--- config.mk ---
export PLATFORM = ihp-sg13g2
export DESIGN_NAME = checkpt_alloc
export DESIGN_NICKNAME = d
export VERILOG_FILES = /design/src/rtl/checkpt_alloc.sv
export SDC_FILE = /design/constraint.sdc
export NUM_CORES = 1
export LEC_CHECK = 0
export BUFFER_PORTS_ARGS = -buffer_cell sg13g2_buf_4
export CAP_MARGIN = 5
export CORE_MARGIN = 18
export CORE_UTILIZATION = 55
export DETAILED_ROUTE_END_ITERATION = 12
export PLACE_DENSITY = 0.73
export SETUP_SLACK_MARGIN = 0.2
export SKIP_CTS_REPAIR_TIMING = 1
export SLEW_MARGIN = 40
export SYNTH_ARGS = -nofsm -noshare
export SYNTH_HDL_FRONTEND = slang
export SYNTH_SLANG_ARGS = --single-unit
--- constraint.sdc ---
create_clock -name clk -period 1.75 [get_ports clk]
set_input_delay 0.175 -clock clk [delete_from_list [all_inputs] [get_ports clk]]
set_output_delay 0.175 -clock clk [all_outputs]
set_load 0.01 [all_outputs]
--- src/rtl/checkpt_alloc.sv ---
// Branch checkpoint allocator: hands out checkpoints in program order from a
// circular window, reclaims resolved ones from the oldest end, and restores on mispredict.
module checkpt_alloc #(
  parameter int NCHECKPT = 16
) (
  input  logic       clk,
  input  logic       rst_n,
  input  logic       flush,
  input  logic       alloc_req,
  input  logic [5:0] alloc_rob,
  output logic       alloc_rdy,
  output logic [3:0] alloc_ndx,
  input  logic       resolve_v,
  input  logic [3:0] resolve_ndx,
  input  logic       resolve_mispred,
  output logic       restore_v,
  output logic [3:0] restore_ndx,
  output logic [5:0] restore_rob,
  output logic       free_v,
  output logic [3:0] free_ndx,
  output logic [4:0] count,
  output logic       err
);

  logic [NCHECKPT-1:0] valid_q, valid_d, resolved_q, resolved_d;
  logic [5:0]          rob_q [NCHECKPT];
  logic [3:0]          head_q, head_d, tail_q, tail_d;
  logic [4:0]          count_q, count_d;
  logic                err_q, err_d;
  logic                restore_v_q, free_v_q;
  logic [3:0]          restore_ndx_q, free_ndx_q;
  logic [5:0]          restore_rob_q;
  logic                alloc_fire, res_ok, res_bad, correct, mispred, reclaim;

  // Distance of an entry from the oldest live checkpoint, modulo the ring size.
  function automatic logic [3:0] age(input logic [3:0] ndx, input logic [3:0] base);
    return ndx - base;
  endfunction

  assign alloc_rdy  = (count_q != 5'(NCHECKPT)) & ~flush;
  assign alloc_fire = alloc_req & alloc_rdy;
  assign res_ok     = resolve_v & valid_q[resolve_ndx] & ~resolved_q[resolve_ndx];
  assign res_bad    = resolve_v & ~(valid_q[resolve_ndx] & ~resolved_q[resolve_ndx]);
  assign correct    = res_ok & ~resolve_mispred;
  assign mispred    = res_ok & resolve_mispred;
  assign reclaim    = valid_q[head_q] & resolved_q[head_q];

  always_comb begin
    head_d     = head_q;
    tail_d     = tail_q;
    count_d    = count_q;
    valid_d    = valid_q;
    resolved_d = resolved_q;
    err_d      = err_q | res_bad;
    if (flush) begin
      head_d     = '0;
      tail_d     = '0;
      count_d    = '0;
      valid_d    = '0;
      resolved_d = '0;
    end else begin
      if (reclaim) begin
        valid_d[head_q] = 1'b0;
        head_d          = head_q + 4'd1;
      end
      if (correct) resolved_d[resolve_ndx] = 1'b1;
      if (mispred) begin
        // The mispredicted entry and everything younger leave the window;
        // a same-cycle allocation is the youngest of all, so it is dropped too.
        for (int i = 0; i < NCHECKPT; i++) begin
          if (valid_q[i] && (age(4'(i), head_q) >= age(resolve_ndx, head_q)))
            valid_d[i] = 1'b0;
        end
        tail_d  = resolve_ndx;
        count_d = {1'b0, age(resolve_ndx, head_d)};
      end else if (alloc_fire) begin
        valid_d[tail_q]    = 1'b1;
        resolved_d[tail_q] = 1'b0;
        tail_d             = tail_q + 4'd1;
        count_d            = count_q + 5'd1 - {4'd0, reclaim};
      end else begin
        count_d = count_q - {4'd0, reclaim};
      end
    end
  end

  always_ff @(posedge clk or negedge rst_n) begin
    if (!rst_n) begin
      valid_q       <= '0;
      resolved_q    <= '0;
      head_q        <= '0;
      tail_q        <= '0;
      count_q       <= '0;
      err_q         <= 1'b0;
      restore_v_q   <= 1'b0;
      restore_ndx_q <= '0;
      restore_rob_q <= '0;
      free_v_q      <= 1'b0;
      free_ndx_q    <= '0;
      for (int i = 0; i < NCHECKPT; i++) rob_q[i] <= '0;
    end else begin
      valid_q    <= valid_d;
      resolved_q <= resolved_d;
      head_q     <= head_d;
      tail_q     <= tail_d;
      count_q    <= count_d;
      err_q      <= err_d;
      if (flush) begin
        restore_v_q   <= 1'b0;
        restore_ndx_q <= '0;
        restore_rob_q <= '0;
        free_v_q      <= 1'b0;
        free_ndx_q    <= '0;
      end else begin
        restore_v_q <= mispred;
        free_v_q    <= reclaim;
        if (mispred) begin
          restore_ndx_q <= resolve_ndx;
          restore_rob_q <= rob_q[resolve_ndx];
        end
        if (reclaim) free_ndx_q <= head_q;
        if (alloc_fire && !mispred) rob_q[tail_q] <= alloc_rob;
      end
    end
  end

  assign alloc_ndx   = tail_q;
  assign restore_v   = restore_v_q;
  assign restore_ndx = restore_ndx_q;
  assign restore_rob = restore_rob_q;
  assign free_v      = free_v_q;
  assign free_ndx    = free_ndx_q;
  assign count       = count_q;
  assign err         = err_q;

endmodule

# --- Word-level counts from Yosys, hierarchy flattened ---
# Index checks and enable logic that the tools add are counted.
word_totals:
  ram_bits: 0
  n_memories: 0
  out_inout_bits: 27
  ff_bits: 158
  latchBits: 0
  mem_bits_ro: 0
op_classes:
  bitwise: 22
  eq_ne: 1
  magnitude_cmp: 25
  n_mux: 63
  shifts: 0
  reduce_logical: 26
  multipliers: 0
  n_div: 0
  addsub: 23
ops:
  columns: ["op", "n"]
  rows:
  - ["16-bit 2-to-1 mux", 10]
  - ["96-bit bitwise mux", 1]
  - ["4-bit >= comparator", 16]
  - ["4-bit 2-to-1 mux", 10]
  - ["16-bit AND", 2]
  - ["16-bit inverter", 2]
  - ["16-bit OR", 2]
  - ["4-bit subtractor (first input constant)", 8]
  - ["6-bit 2-to-1 mux", 5]
  - ["1-bit 2-to-1 mux", 25]
  - ["6-bit binary-select mux with 4-bit select", 1]
  - ["6-bit demux with 4-bit select", 1]
  - ["1-bit logical AND", 21]
  - ["1-bit binary-select mux with 4-bit select", 4]
  - ["3-bit by 4-bit subtractor with 4-bit output (first input constant)", 4]
  - ["4-bit by 5-bit < comparator with 1-bit output (second input constant)", 3]
  - ["5-bit 2-to-1 mux", 3]
  - ["1-bit demux with 4-bit select", 3]
  - ["4-bit by 1-bit >= comparator with 1-bit output (second input constant)", 3]
  - ["5-bit >= comparator (second input constant)", 2]
  - ["4-bit inverter with 5-bit output", 2]
  - ["5-bit by 1-bit subtractor with 5-bit output", 2]
  - ["1-bit AND", 9]
  - ["4-bit by 1-bit adder with 4-bit output (second input constant)", 2]
  - ["other kinds (12)", 19]

# --- Logic depth before layout (Yosys ltp) ---
# Gate-level depths: netlist of run 1.
depth:
  ltp_word: 12
  ltp_mapped: 13
  depth_no_buf: 8

# --- Worst setup path before layout of run 1 ---
# OpenSTA, ideal clock, no wires.
synth_timing:
  path_type: "flip-flop to flip-flop"
  startpoint: "reg head_q[0]"
  endpoint: "reg count_q[2], in the netlist count[2]"
  setup_time_ns: 0.124
  required_time_ns: 1.626
  arrival_ns: 1.390
  stages_incl_launch_ff: 12
  n_path_buf: 3
  path_slack_ns: 0.236
  path_cell_list: "dfrbpq_1 -> buf_8 -> buf_8 -> nand3b_1 -> and3_1 -> or4_1 -> buf_4 -> a21oi_2 -> xnor2_1 -> xnor2_1 -> and4_1 -> or4_1"
synth_via:
  elab_chain_cells: 8
  elab_cells_between_ends: 14
synth_lines:
  columns: ["item", "line_no", "source"]
  rows:
  - ["start: declaration", "27", "logic [3:0] head_q, head_d, tail_q, tail_d;"]
  - ["start signal: assignment", "91", "head_q <= '0;"]
  - ["start signal: assignment", "104", "head_q <= head_d;"]
  - ["1-bit binary-select mux with 4-bit select", "46", "assign reclaim = valid_q[head_q] & resolved_q[head_q];"]
  - ["1-bit 2-to-1 mux (implied by the code)", "46", null]
  - ["1-bit AND", "46", null]
  - ["4-bit 2-to-1 mux", "62", "if (reclaim) begin"]
  - ["4-bit 2-to-1 mux", "55", "if (flush) begin"]
  - ["4-bit subtractor", "37", "return ndx - base;"]
  - ["5-bit 2-to-1 mux (*)", "67", "if (mispred) begin"]
  - ["5-bit 2-to-1 mux (*)", "55", null]
  - ["net count_d[2]", "28", "logic [4:0] count_q, count_d;"]
  - ["end signal: assignment", "106", "count_q <= count_d;"]
  - ["end: declaration", "28", null]
# The timed path passes the listed nets; every way through them passes the cells marked *. The select of a mux whose other input is x is not followed.
# A chain may end at the register's enable or synchronous reset.

# --- Worst setup path after layout of run 1 ---
layout_timing:
  startpoint: "reg head_q[2]"
  endpoint: "reg count_q[2], in the netlist count[2]"
# The elaborated chain is that of the path after synthesis.

==> impl_metrics.py, run 1 <==
metrics = {
    "pwr": {
        "power.share.sequential": 0.534,
        "finalPower_w": 0.009612,
        "p_int_w": 0.008066,
        "switching_share": 0.1608,
        "p_clk_frac": 0.409,
        "total_switching_power_w": 0.001546,
        "p_leak_nw": 747.9,
        "peakVddDrop_mv": 4.680,
        "combPwrFrac": 0.057,
        "p_per_area_nw_per_um2": 482.3,
    },
    "floorplan": {
        "fp.dieArea_um2": 43140,
        "coreArea_um2": 29150,
        "die_y_um": 207.7,
        "initial_core_util": 0.5562,
        "row_count": 45,
        "pin_count": 43,
        "n_tap_cell": 0,
        "die_w_um": 207.7,
    },
    "clock_tree": {
        "cts_max_path_buffers": 3,
        "cts_made_buffers": 49,
        "clock_latency_ns": 0.37,
        "clock-root-buffer": "buf_8",
        "h-tree-depth": 5,
        "cts_tree": "done",
        "cts_num_sinks": 158,
        "cts.clk_slew.worst_paths_ns": 0.02,
    },
    "drt": {
        "drt_first_pass_iters": 5,
        "wl_per_cell_um": 34.82,
        "wl_metal4_um": 2473,
        "vias": 7538,
        "metal2_length_um": 19060,
        "top_layer_used": "Metal5",
        "drt_iter0_drc": 590,
        "routed_via_density": 7.118,
        "wl_metal3_um": 15320,
        "drc": 0,
        "ant_nets": 0,
        "wirelength_um": 36880,
    },
    "place": {
        "routabilityCongestion": 0.5244,
        "port_buffers": 42,
        "dp_hpwl_um": 26020,
        "placed_area_um2": 17310,
    },
    "synth": {
        "ys_top_cells_by_count": "158 x dfrbpq_1, 99 x mux2_1, 88 x a21oi_1, 65 x nand2_1",
        "yosys_warnings": 1,
        "ys.flop_type": "dfrbpq_1",
        "ys_ff_latch": 158,
        "yosysTopAreaCellShare": 0.4774,
        "synth_fp_nets": 866,
        "yosysSeqAreaShare": 0.4774,
        "syn_area_per_cell_um2": 19.07,
        "yosysTopAreaCell": "dfrbpq_1",
        "syn_area_um2": 16210,
        "yosysMostFrequentCell": "dfrbpq_1",
        "synth_cells": 850,
        "synth_cell_types": 39,
        "synth_area_leaders": "dfrbpq_1 48%, mux2_1 11%, mux4_1 8.5%",
    },
    "outcome": {
        "violations": "fanout limit",
        "status": "finished, violations left",
    },
    "timing": {
        "fin_crit_ns": 1.728,
        "hold_viol": 0,
        "drv_fanout": 1,
        "fin_hold_ws_ns": 0.01638,
        "slew_violations": 0,
        "max_freq_mhz": 578.6,
        "setup_viol": 0,
        "slew_headroom": 0.8218,
        "fin_crit_sh": 0.9875,
        "rsz0062_at_grt": "true",
        "tightest_slew_ns": 0.4469,
        "fin_skew_ns": 0.008589,
    },
    "global_routing": {
        "grt_first_pass_wirelength_um": 53650,
        "track_usage": 0.1095,
        "antenna_found_initial": 0,
        "grt_overflow_total": 0,
        "first_global_vias": 7438,
        "grt_start_max_net_pins": 17,
    },
    "layout": {
        "seqCellArea_um2": 7762,
        "area_growth_pct": 22.92,
        "multiInputGateArea_um2": 7657,
        "final_area_um2": 19930,
        "fill_cells": 1253,
        "layout-drive-gt1-share": 0.2436,
        "num_antenna_cells": 0,
        "fin_nets": 1075,
    },
    "setup_path": {
        "cp-start-kind": "flop",
        "crit_arrival_ns": 1.97,
        "rrSetupSlack_ns": 0.02,
        "critPathMaxFanout": 6,
        "path_class": "flop to flop",
        "crit_chain": "buf_8 -> mux4_1 -> a22oi_1 -> buf_2 -> a21oi_2 -> xnor2_1 -> xnor2_1 -> and4_1 -> or4_1",
        "worstPathRequired_ns": 1.99,
        "critical-path-max-stage-delay_ns": 0.26,
        "crit_path_top_delay_cell": "mux4_1",
        "endpoint_kind": "flop",
        "cp_common_cell": "xnor2_1",
    },
    "run": {
        "maxCapViolations": 0,
    },
    "min_path": {
        "hold_class": "input pin to flop",
    },
}
==> power by group through the flow <==
stage | clock network (W) | registers (W) | logic [W]
finish | 0.00393 | 0.00513 | 0.000549
global route | 0.00409 | 0.00514 | 0.000583
CTS | 0.00393 | 0.00513 | 0.000513
detailed placement | 0 | 0.00517 | 0.000506
global placement | 0 | 0.00516 | 0.000492
floorplan | 0 | 0.00515 | 0.000340
==> sequential cells by signal, summed over array words and instances, names as in the netlist <==
signal,flops
resolved_q,16
free_v,1
valid_q,16
free_ndx,4
restore_rob,6
count,5
err,1
head_q,4
rob_q,96
restore_v,1
restore_ndx,4
alloc_ndx,4
==> kinds of logic after synthesis <==
family          count (synthesis)  synth area share
xor+xnor                       25           0.02238
mux                           135            0.1954
flops                         158            0.4774
compound gates                159           0.09555
simple gates                  253            0.1376
buf+inv                       120           0.07162
==> metrics by stage <==
step	TNS [ns]	instances	setup WS (ns)	utilization
floorplan	0	850	0.2357	-
global placement	-0.3589	958	-0.08024	0.5938
detailed placement	-0.6185	958	-0.1184	0.5938
CTS	-0.3942	1009	-0.08520	0.6458
global route	-0.1017	1059	-0.01967	0.6837
finish	0	1059	0.02179	0.6837
==> final timing paths <==
| kind | end | startpoint | depth (start not counted) |
|---|---|---|---|
| max | count[2] | head_q[2] | 9 |
| min | rob_q[42] | alloc_rob[0] | 2 |
| max reg2reg | count[2] | head_q[2] | 9 |
| min reg2reg | err | err | 1 |
| max in group asynchronous | valid_q[7] | rst_n | 4 |
| min in group asynchronous | rob_q[30] | rst_n | 1 |
==> cells in the final DEF (no fill, tap or decap), types with 4 or more instances in the layout <==
cell type | Yosys | final
o21ai_1 | 42 | 42
a21oi_2 | 2 | 26
nor4_1 | 8 | 6
buf_4 | 7 | 46
nor2_2 | 3 | 13
nand3b_1 | 4 | 4
inv_1 | 31 | 27
xnor2_1 | 23 | 23
or2_1 | 4 | 4
buf_16 | 0 | 18
nand2_2 | 1 | 5
nor4_2 | 2 | 4
buf_1 | 43 | 135
nor2b_2 | 1 | 9
nor3_2 | 1 | 14
a21oi_1 | 88 | 64
and2_1 | 34 | 27
nor3_1 | 27 | 14
buf_8 | 15 | 65
mux4_1 | 36 | 36
mux2_1 | 99 | 99
dfrbpq_1 | 158 | 146
a221oi_1 | 8 | 8
buf_2 | 20 | 25
and2_2 | 0 | 7
nor2b_1 | 25 | 17
nand2b_1 | 7 | 7
nand2_1 | 65 | 61
dfrbpq_2 | 0 | 12
inv_2 | 2 | 7
a22oi_1 | 9 | 9
a21o_1 | 10 | 8
nand3_1 | 14 | 14
nor2_1 | 43 | 33
==> metal layers <==
| metal | vias up | global-route usage |
|---|---|---|
| Metal3 | 361 | 0.1694 |
| Metal5 | - | 0 |
| Metal4 | 6 | 0.005472 |
| Metal1 | 3574 | - |
| Metal2 | 3597 | 0.2747 |
==> critical path, delay by kind of cell (launching register included) <==
| kind | cells | cell delay (ns) |
|---|---|---|
| and+or+nand+nor | 2 | 0.30 |
| buffers and inverters | 2 | 0.25 |
| DFF | 1 | 0.24 |
| muxes | 1 | 0.26 |
| AOI/OAI and AO/OA | 2 | 0.25 |
| xor gates and xnor gates | 2 | 0.28 |
==> area by class of cell <==
class	instances	share of cell area
timing repair buffer	243	0.1389
clock inverter	2	0.0005462
sequential	158	0.3895
inverter	35	0.01138
multi-input combinational	572	0.3842
clock buffer	49	0.07547
Power figures use the tool's default switching activity.
==> run 2, diff against run 1 <==
clock period = 1.7 ns   (was 1.75 ns; I/O delays follow)
==> run 2 against run 1 <==
Against the previous run: the flow still finishes with violations (fanout limit); register-to-register slack better by 0.02 ns; non-clock buffer count unchanged; die area stayed put; first-iteration DRC count grew 0.68%; global-route usage hardly changed; core utilization shrank 0.75 points; sequential power grew 3%; routed wire length is 0.62% lower; fmax is 4.0% higher; combinational power up 1%; worst setup slack improved by 0.017 ns; critical path depth up 1; critical path type unchanged.
==> impl_metrics.py, run 2 (same netlist as run 1, synthesis figures left out) <==
metrics = {
    "clock_tree": {
        "cts_tree": "done",
        "cts_num_sinks": 158,
        "clock_latency_ns": 0.37,
        "cts_max_path_buffers": 3,
        "h-tree-depth": 5,
        "clock-root-buffer": "buf_8",
        "cts_made_buffers": 49,
        "cts.clk_slew.worst_paths_ns": 0.03,
    },
    "floorplan": {
        "die_y_um": 207.7,
        "row_count": 45,
        "pin_count": 43,
        "coreArea_um2": 29150,
        "initial_core_util": 0.5562,
        "n_tap_cell": 0,
        "die_w_um": 207.7,
        "fp.dieArea_um2": 43140,
    },
    "layout": {
        "layout-drive-gt1-share": 0.2219,
        "final_common_cell": "dfrbpq_1",
        "num_antenna_cells": 0,
        "reg_top3": "rob_q: 96 flops, resolved_q: 16 flops, valid_q: 16 flops",
        "top_register": "rob_q",
        "instances_no_fill": 1059,
        "fin_nets": 1075,
        "area_growth_pct": 21.58,
        "final_util": 0.6763,
        "layout_common_cells": "148 x dfrbpq_1, 132 x buf_1, 99 x mux2_1, 80 x a21oi_1, 62 x nand2_1",
        "largest_register_ffs": 96,
    },
    "min_path": {
        "hp-start": "alloc_rob[2]",
        "hold_class": "input pin to flop",
        "min_path_cells": 2,
        "hold-path-endpoint": "rob_q[44]",
    },
    "timing": {
        "setup_viol": 0,
        "max_freq_mhz": 602.0,
        "fin_hold_ws_ns": 0.02296,
        "tightest_slew_ns": 0.3993,
        "fin_skew_ns": 0.007125,
        "tns_ns": 0,
        "fin_ws_ns": 0.03896,
        "rsz0062_at_grt": "true",
        "slew_headroom": 0.8407,
        "hold_viol": 0,
        "fin_crit_ns": 1.661,
        "slew_violations": 0,
        "drv_fanout": 1,
        "fin_crit_sh": 0.9771,
    },
    "setup_path": {
        "crit_arrival_ns": 1.91,
        "crit_family": "simple AND/OR/NAND/NOR gates",
        "r2r_cells": 10,
        "critical-path-max-stage-delay_ns": 0.22,
        "path_class": "flop to flop",
        "cp-start-kind": "flop",
        "endpoint_kind": "flop",
        "crit_path_top_delay_cell": "or4_1",
        "worstPathRequired_ns": 1.94,
        "critPathMaxFanout": 8,
        "rrSetupSlack_ns": 0.04,
        "crit_buf_inv": 2,
        "timing.rr.start": "head_q[0]",
        "crit_chain": "buf_8 -> nand3b_1 -> and3_1 -> or4_1 -> buf_8 -> a21oi_2 -> xnor2_1 -> xnor2_1 -> nor4_1 -> or4_1",
        "rr_endpoint": "count[2]",
    },
    "global_routing": {
        "first_global_vias": 7343,
        "grt_start_max_net_pins": 17,
        "grtUsagemetal2": 0.2788,
        "use_metal4": 0.007537,
        "grt_first_pass_wirelength_um": 53400,
        "grt_overflow_total": 0,
        "grt.busiest_layer": "Metal2",
        "track_usage": 0.1094,
        "use_metal3": 0.1641,
        "antenna_found_initial": 0,
    },
    "drt": {
        "drt_iter0_drc": 594,
        "wirelength_um": 36650,
        "wl_per_cell_um": 34.61,
        "vias": 7684,
        "ant_nets": 0,
        "routed_via_density": 7.256,
        "drc": 0,
        "drt_first_pass_iters": 4,
    },
    "pwr": {
        "peakVddDrop_mv": 6.317,
        "p_leak_nw": 752.1,
        "p_per_area_nw_per_um2": 502.4,
    },
    "place": {
        "post-place-ws_ns": -0.07984,
        "placedCellCount": 963,
        "routabilityCongestion": 0.5497,
        "dp_hpwl_um": 26720,
        "port_buffers": 42,
    },
    "outcome": {
        "violations": "fanout limit",
        "status": "finished, violations left",
    },
    "run": {
        "maxCapViolations": 0,
    },
}
-- run 2: cell types whose count changed in the layout (fill, tap and decap cells not counted), moves of 6 or more --
| cell | change |
|---|---|
| inv_2 | -6 |
| buf_8 | -7 |
| nor2b_1 | -6 |
| buf_2 | +7 |
| a21oi_1 | +16 |
| a21oi_2 | -16 |
| nor2b_2 | +6 |
-- run 2: worst register-to-register path, stage by stage (launching register included) --
cell      delay (ns)
dfrbpq_2        0.21
buf_8           0.09
nand3b_1        0.12
and3_1          0.10
or4_1           0.22
buf_8           0.10
a21oi_2         0.10
xnor2_1         0.16
xnor2_1         0.16
nor4_1          0.08
or4_1           0.21
-- run 2: area by class of cell --
cell class                      count  area, um^2
Clock buffer                       49        1504
Inverter                           35       221.4
Fill cell                        1280        9437
Clock inverter                      2       10.89
Timing Repair Buffer              243        2635
Sequential cell                   158        7758
Multi-Input combinational cell    572        7582
-- run 2: worst max path at each step --
| stage | start | endpoint | slack [ns] | cells past startpoint |
|---|---|---|---|---|
| finish | head_q[0] | count[2] | 0.04 | 10 |
| CTS | head_q[0] | valid_q[6] | -0.09 | 10 |
| global placement | head_q[0] | count[2] | 0.006 | 9 |
| global route | head_q[0] | count[2] | 0.002 | 10 |
| detailed placement | head_q[0] | valid_q[6] | -0.08 | 10 |
| floorplan | head_q[0] | count[2] | 0.19 | 11 |
-- run 2: routing by layer --
| layer | vias to the layer above | routed length, um |
|---|---|---|
| Metal4 | 14 | 2683 |
| Metal2 | 3687 | 18840 |
| Metal1 | 3575 | - |
| Metal3 | 408 | 15020 |
| Metal5 | - | 104 |
-- run 2: metrics by stage --
step                power (W)  area (um^2)
floorplan            0.005652        16250
global placement     0.005818        17360
detailed placement   0.005842        17360
CTS                  0.009874        18870
global route          0.01011        19710
finish               0.009904        19710
-- run 2: power by group --
part / internal (W) / total (W) / switching (W)
registers: 0.00523 / 0.00528 / 0.0000575
clock network: 0.00279 / 0.00406 / 0.00127
logic: 0.000286 / 0.000556 / 0.000270
==> run 3, diff against run 2 <==
MAX_ROUTING_LAYER = Metal4   (was not set)
==> run 3 against run 2 <==
Against the previous run: the run still ends with fanout limit unresolved; global-route usage rose by 4.2 points; register-to-register slack barely moved; routed wire length barely moved; fmax rose by 0.75%; non-clock buffer count rose by 2; sequential power barely moved; clock power barely moved; worst setup slack improved by 0.012 ns; worst hold slack got worse by 0.0010 ns; via count barely moved; clock skew rose by 0.0018 ns; core utilization rose by 0.075 points; highest routed layer is now Metal4.
==> impl_metrics.py, run 3 (same netlist as run 1, synthesis figures left out) <==
metrics = {
    "outcome": {
        "status": "finished, violations left",
        "violations": "fanout limit",
    },
    "floorplan": {
        "die_y_um": 207.7,
        "pin_count": 43,
        "n_tap_cell": 0,
        "row_count": 45,
        "fp.dieArea_um2": 43140,
        "coreArea_um2": 29150,
        "die_w_um": 207.7,
        "initial_core_util": 0.5562,
    },
    "setup_path": {
        "cp_common_cell": "xnor2_1",
        "crit_path_top_delay_cell": "mux4_1",
        "critPathLaunch": "head_q[0]",
        "timing.rr.start": "head_q[0]",
        "path_class": "flop to flop",
        "r2r_cells": 10,
        "crit_chain": "buf_4 -> inv_4 -> mux4_1 -> a22oi_1 -> buf_2 -> a21oi_2 -> xnor2_1 -> xnor2_1 -> nor4_1 -> or4_1",
        "rr_endpoint": "count[2]",
        "critPathMaxFanout": 5,
        "worstPathRequired_ns": 1.95,
        "rrSetupSlack_ns": 0.05,
        "cp-start-kind": "flop",
        "endpoint_kind": "flop",
        "endpoint": "count[2]",
        "crit_arrival_ns": 1.89,
        "critical-path-max-stage-delay_ns": 0.24,
    },
    "layout": {
        "reg_top3": "rob_q: 96 flops, resolved_q: 16 flops, valid_q: 16 flops",
        "num_antenna_cells": 0,
        "area_growth_pct": 21.71,
        "final_common_cell": "dfrbpq_1",
        "layout-drive-gt1-share": 0.2205,
        "top_register": "rob_q",
        "layout_common_cells": "146 x dfrbpq_1, 133 x buf_1, 99 x mux2_1, 82 x a21oi_1, 62 x nand2_1",
        "instances_no_fill": 1061,
        "fin_nets": 1077,
        "final_util": 0.6770,
        "final_area_um2": 19730,
        "largest_register_ffs": 96,
    },
    "clock_tree": {
        "cts_num_sinks": 158,
        "cts.clk_slew.worst_paths_ns": 0.03,
        "cts_max_path_buffers": 3,
        "clock_latency_ns": 0.37,
        "cts_made_buffers": 49,
        "h-tree-depth": 5,
        "cts_tree": "done",
        "clock-root-buffer": "buf_8",
    },
    "place": {
        "dp_hpwl_um": 26720,
        "placed_area_um2": 17360,
        "placedCellCount": 963,
        "port_buffers": 42,
        "routabilityCongestion": 0.6865,
    },
    "drt": {
        "ant_nets": 0,
        "drt_iter0_drc": 587,
        "vias": 7677,
        "wl_per_cell_um": 34.55,
        "wirelength_um": 36660,
        "routed_via_density": 7.236,
        "drt_first_pass_iters": 5,
        "drc": 0,
    },
    "timing": {
        "slew_violations": 0,
        "fin_skew_ns": 0.008888,
        "tightest_slew_ns": 0.4023,
        "fin_crit_sh": 0.9699,
        "max_freq_mhz": 606.5,
        "rsz0062_at_grt": "true",
        "hold_viol": 0,
        "fin_hold_ws_ns": 0.02195,
        "slew_headroom": 0.8396,
        "fin_crit_ns": 1.649,
        "drv_fanout": 1,
        "setup_viol": 0,
    },
    "pwr": {
        "peakVddDrop_mv": 6.307,
        "p_per_area_nw_per_um2": 502.1,
        "p_leak_nw": 751.8,
    },
    "global_routing": {
        "grt_first_pass_wirelength_um": 53590,
        "grt_start_max_net_pins": 17,
        "grt_overflow_total": 0,
        "track_usage": 0.1514,
        "first_global_vias": 7377,
        "antenna_found_initial": 0,
    },
    "run": {
        "maxCapViolations": 0,
    },
    "min_path": {
        "hold_class": "input pin to flop",
    },
}
[run 3: how the worst min path moves through the flow]
stage | startpoint | slack, ns | cells after the start | to
2_1_floorplan | rst_n | 0.27 | 0 | alloc_ndx[0]
3_3_place_gp | err | 0.28 | 1 | err
3_5_place_dp | err | 0.28 | 1 | err
4_1_cts | flush | -0.06 | 2 | free_ndx[2]
5_1_grt | alloc_rob[2] | 0.02 | 2 | rob_q[44]
6_report | alloc_rob[2] | 0.02 | 2 | rob_q[44]
[run 3: metal layers]
metal / wire [um] / global-route usage / share of wire
Metal2: 18910 / 0.2762 / 0.52
Metal3: 15190 / 0.1643 / 0.41
Metal4: 2557 / 0.01022 / 0.070
Metal5: 0 / - / 0
[run 3: area by class of cell]
cell class                      instances  area, um^2
Multi-Input combinational cell        572        7561
Clock buffer                           49        1504
Clock inverter                          2       10.89
Fill cell                            1277        9415
Timing Repair Buffer                  245        2674
Sequential cell                       158        7762
Inverter                               35       221.4
[run 3: report_power, final]
group          internal (W)  switching (W)  total (W)
clock               0.00279        0.00128    0.00407
combinational      0.000285       0.000270   0.000555
sequential          0.00523      0.0000574    0.00528
[run 3: stage by stage]
stage	TNS (ns)	total power [W]	setup slack, ns
after detailed placement	-0.2963	0.005842	-0.07984
final	0	0.009908	0.05124
after global routing	0	0.01011	0.007094
after floorplan	0	0.005652	0.1918
after global placement	0	0.005818	0.006218
after CTS	-0.3288	0.009874	-0.09392
[run 3: worst max-delay path: cells and delay by family (launching register included)]
| kind | cells | cell delay [ns] |
|---|---|---|
| buffers and inverters | 3 | 0.29 |
| xor gates and xnor gates | 2 | 0.29 |
| and+or+nand+nor | 2 | 0.29 |
| muxes | 1 | 0.24 |
| AOI/OAI and AO/OA | 2 | 0.21 |
| DFF | 1 | 0.21 |
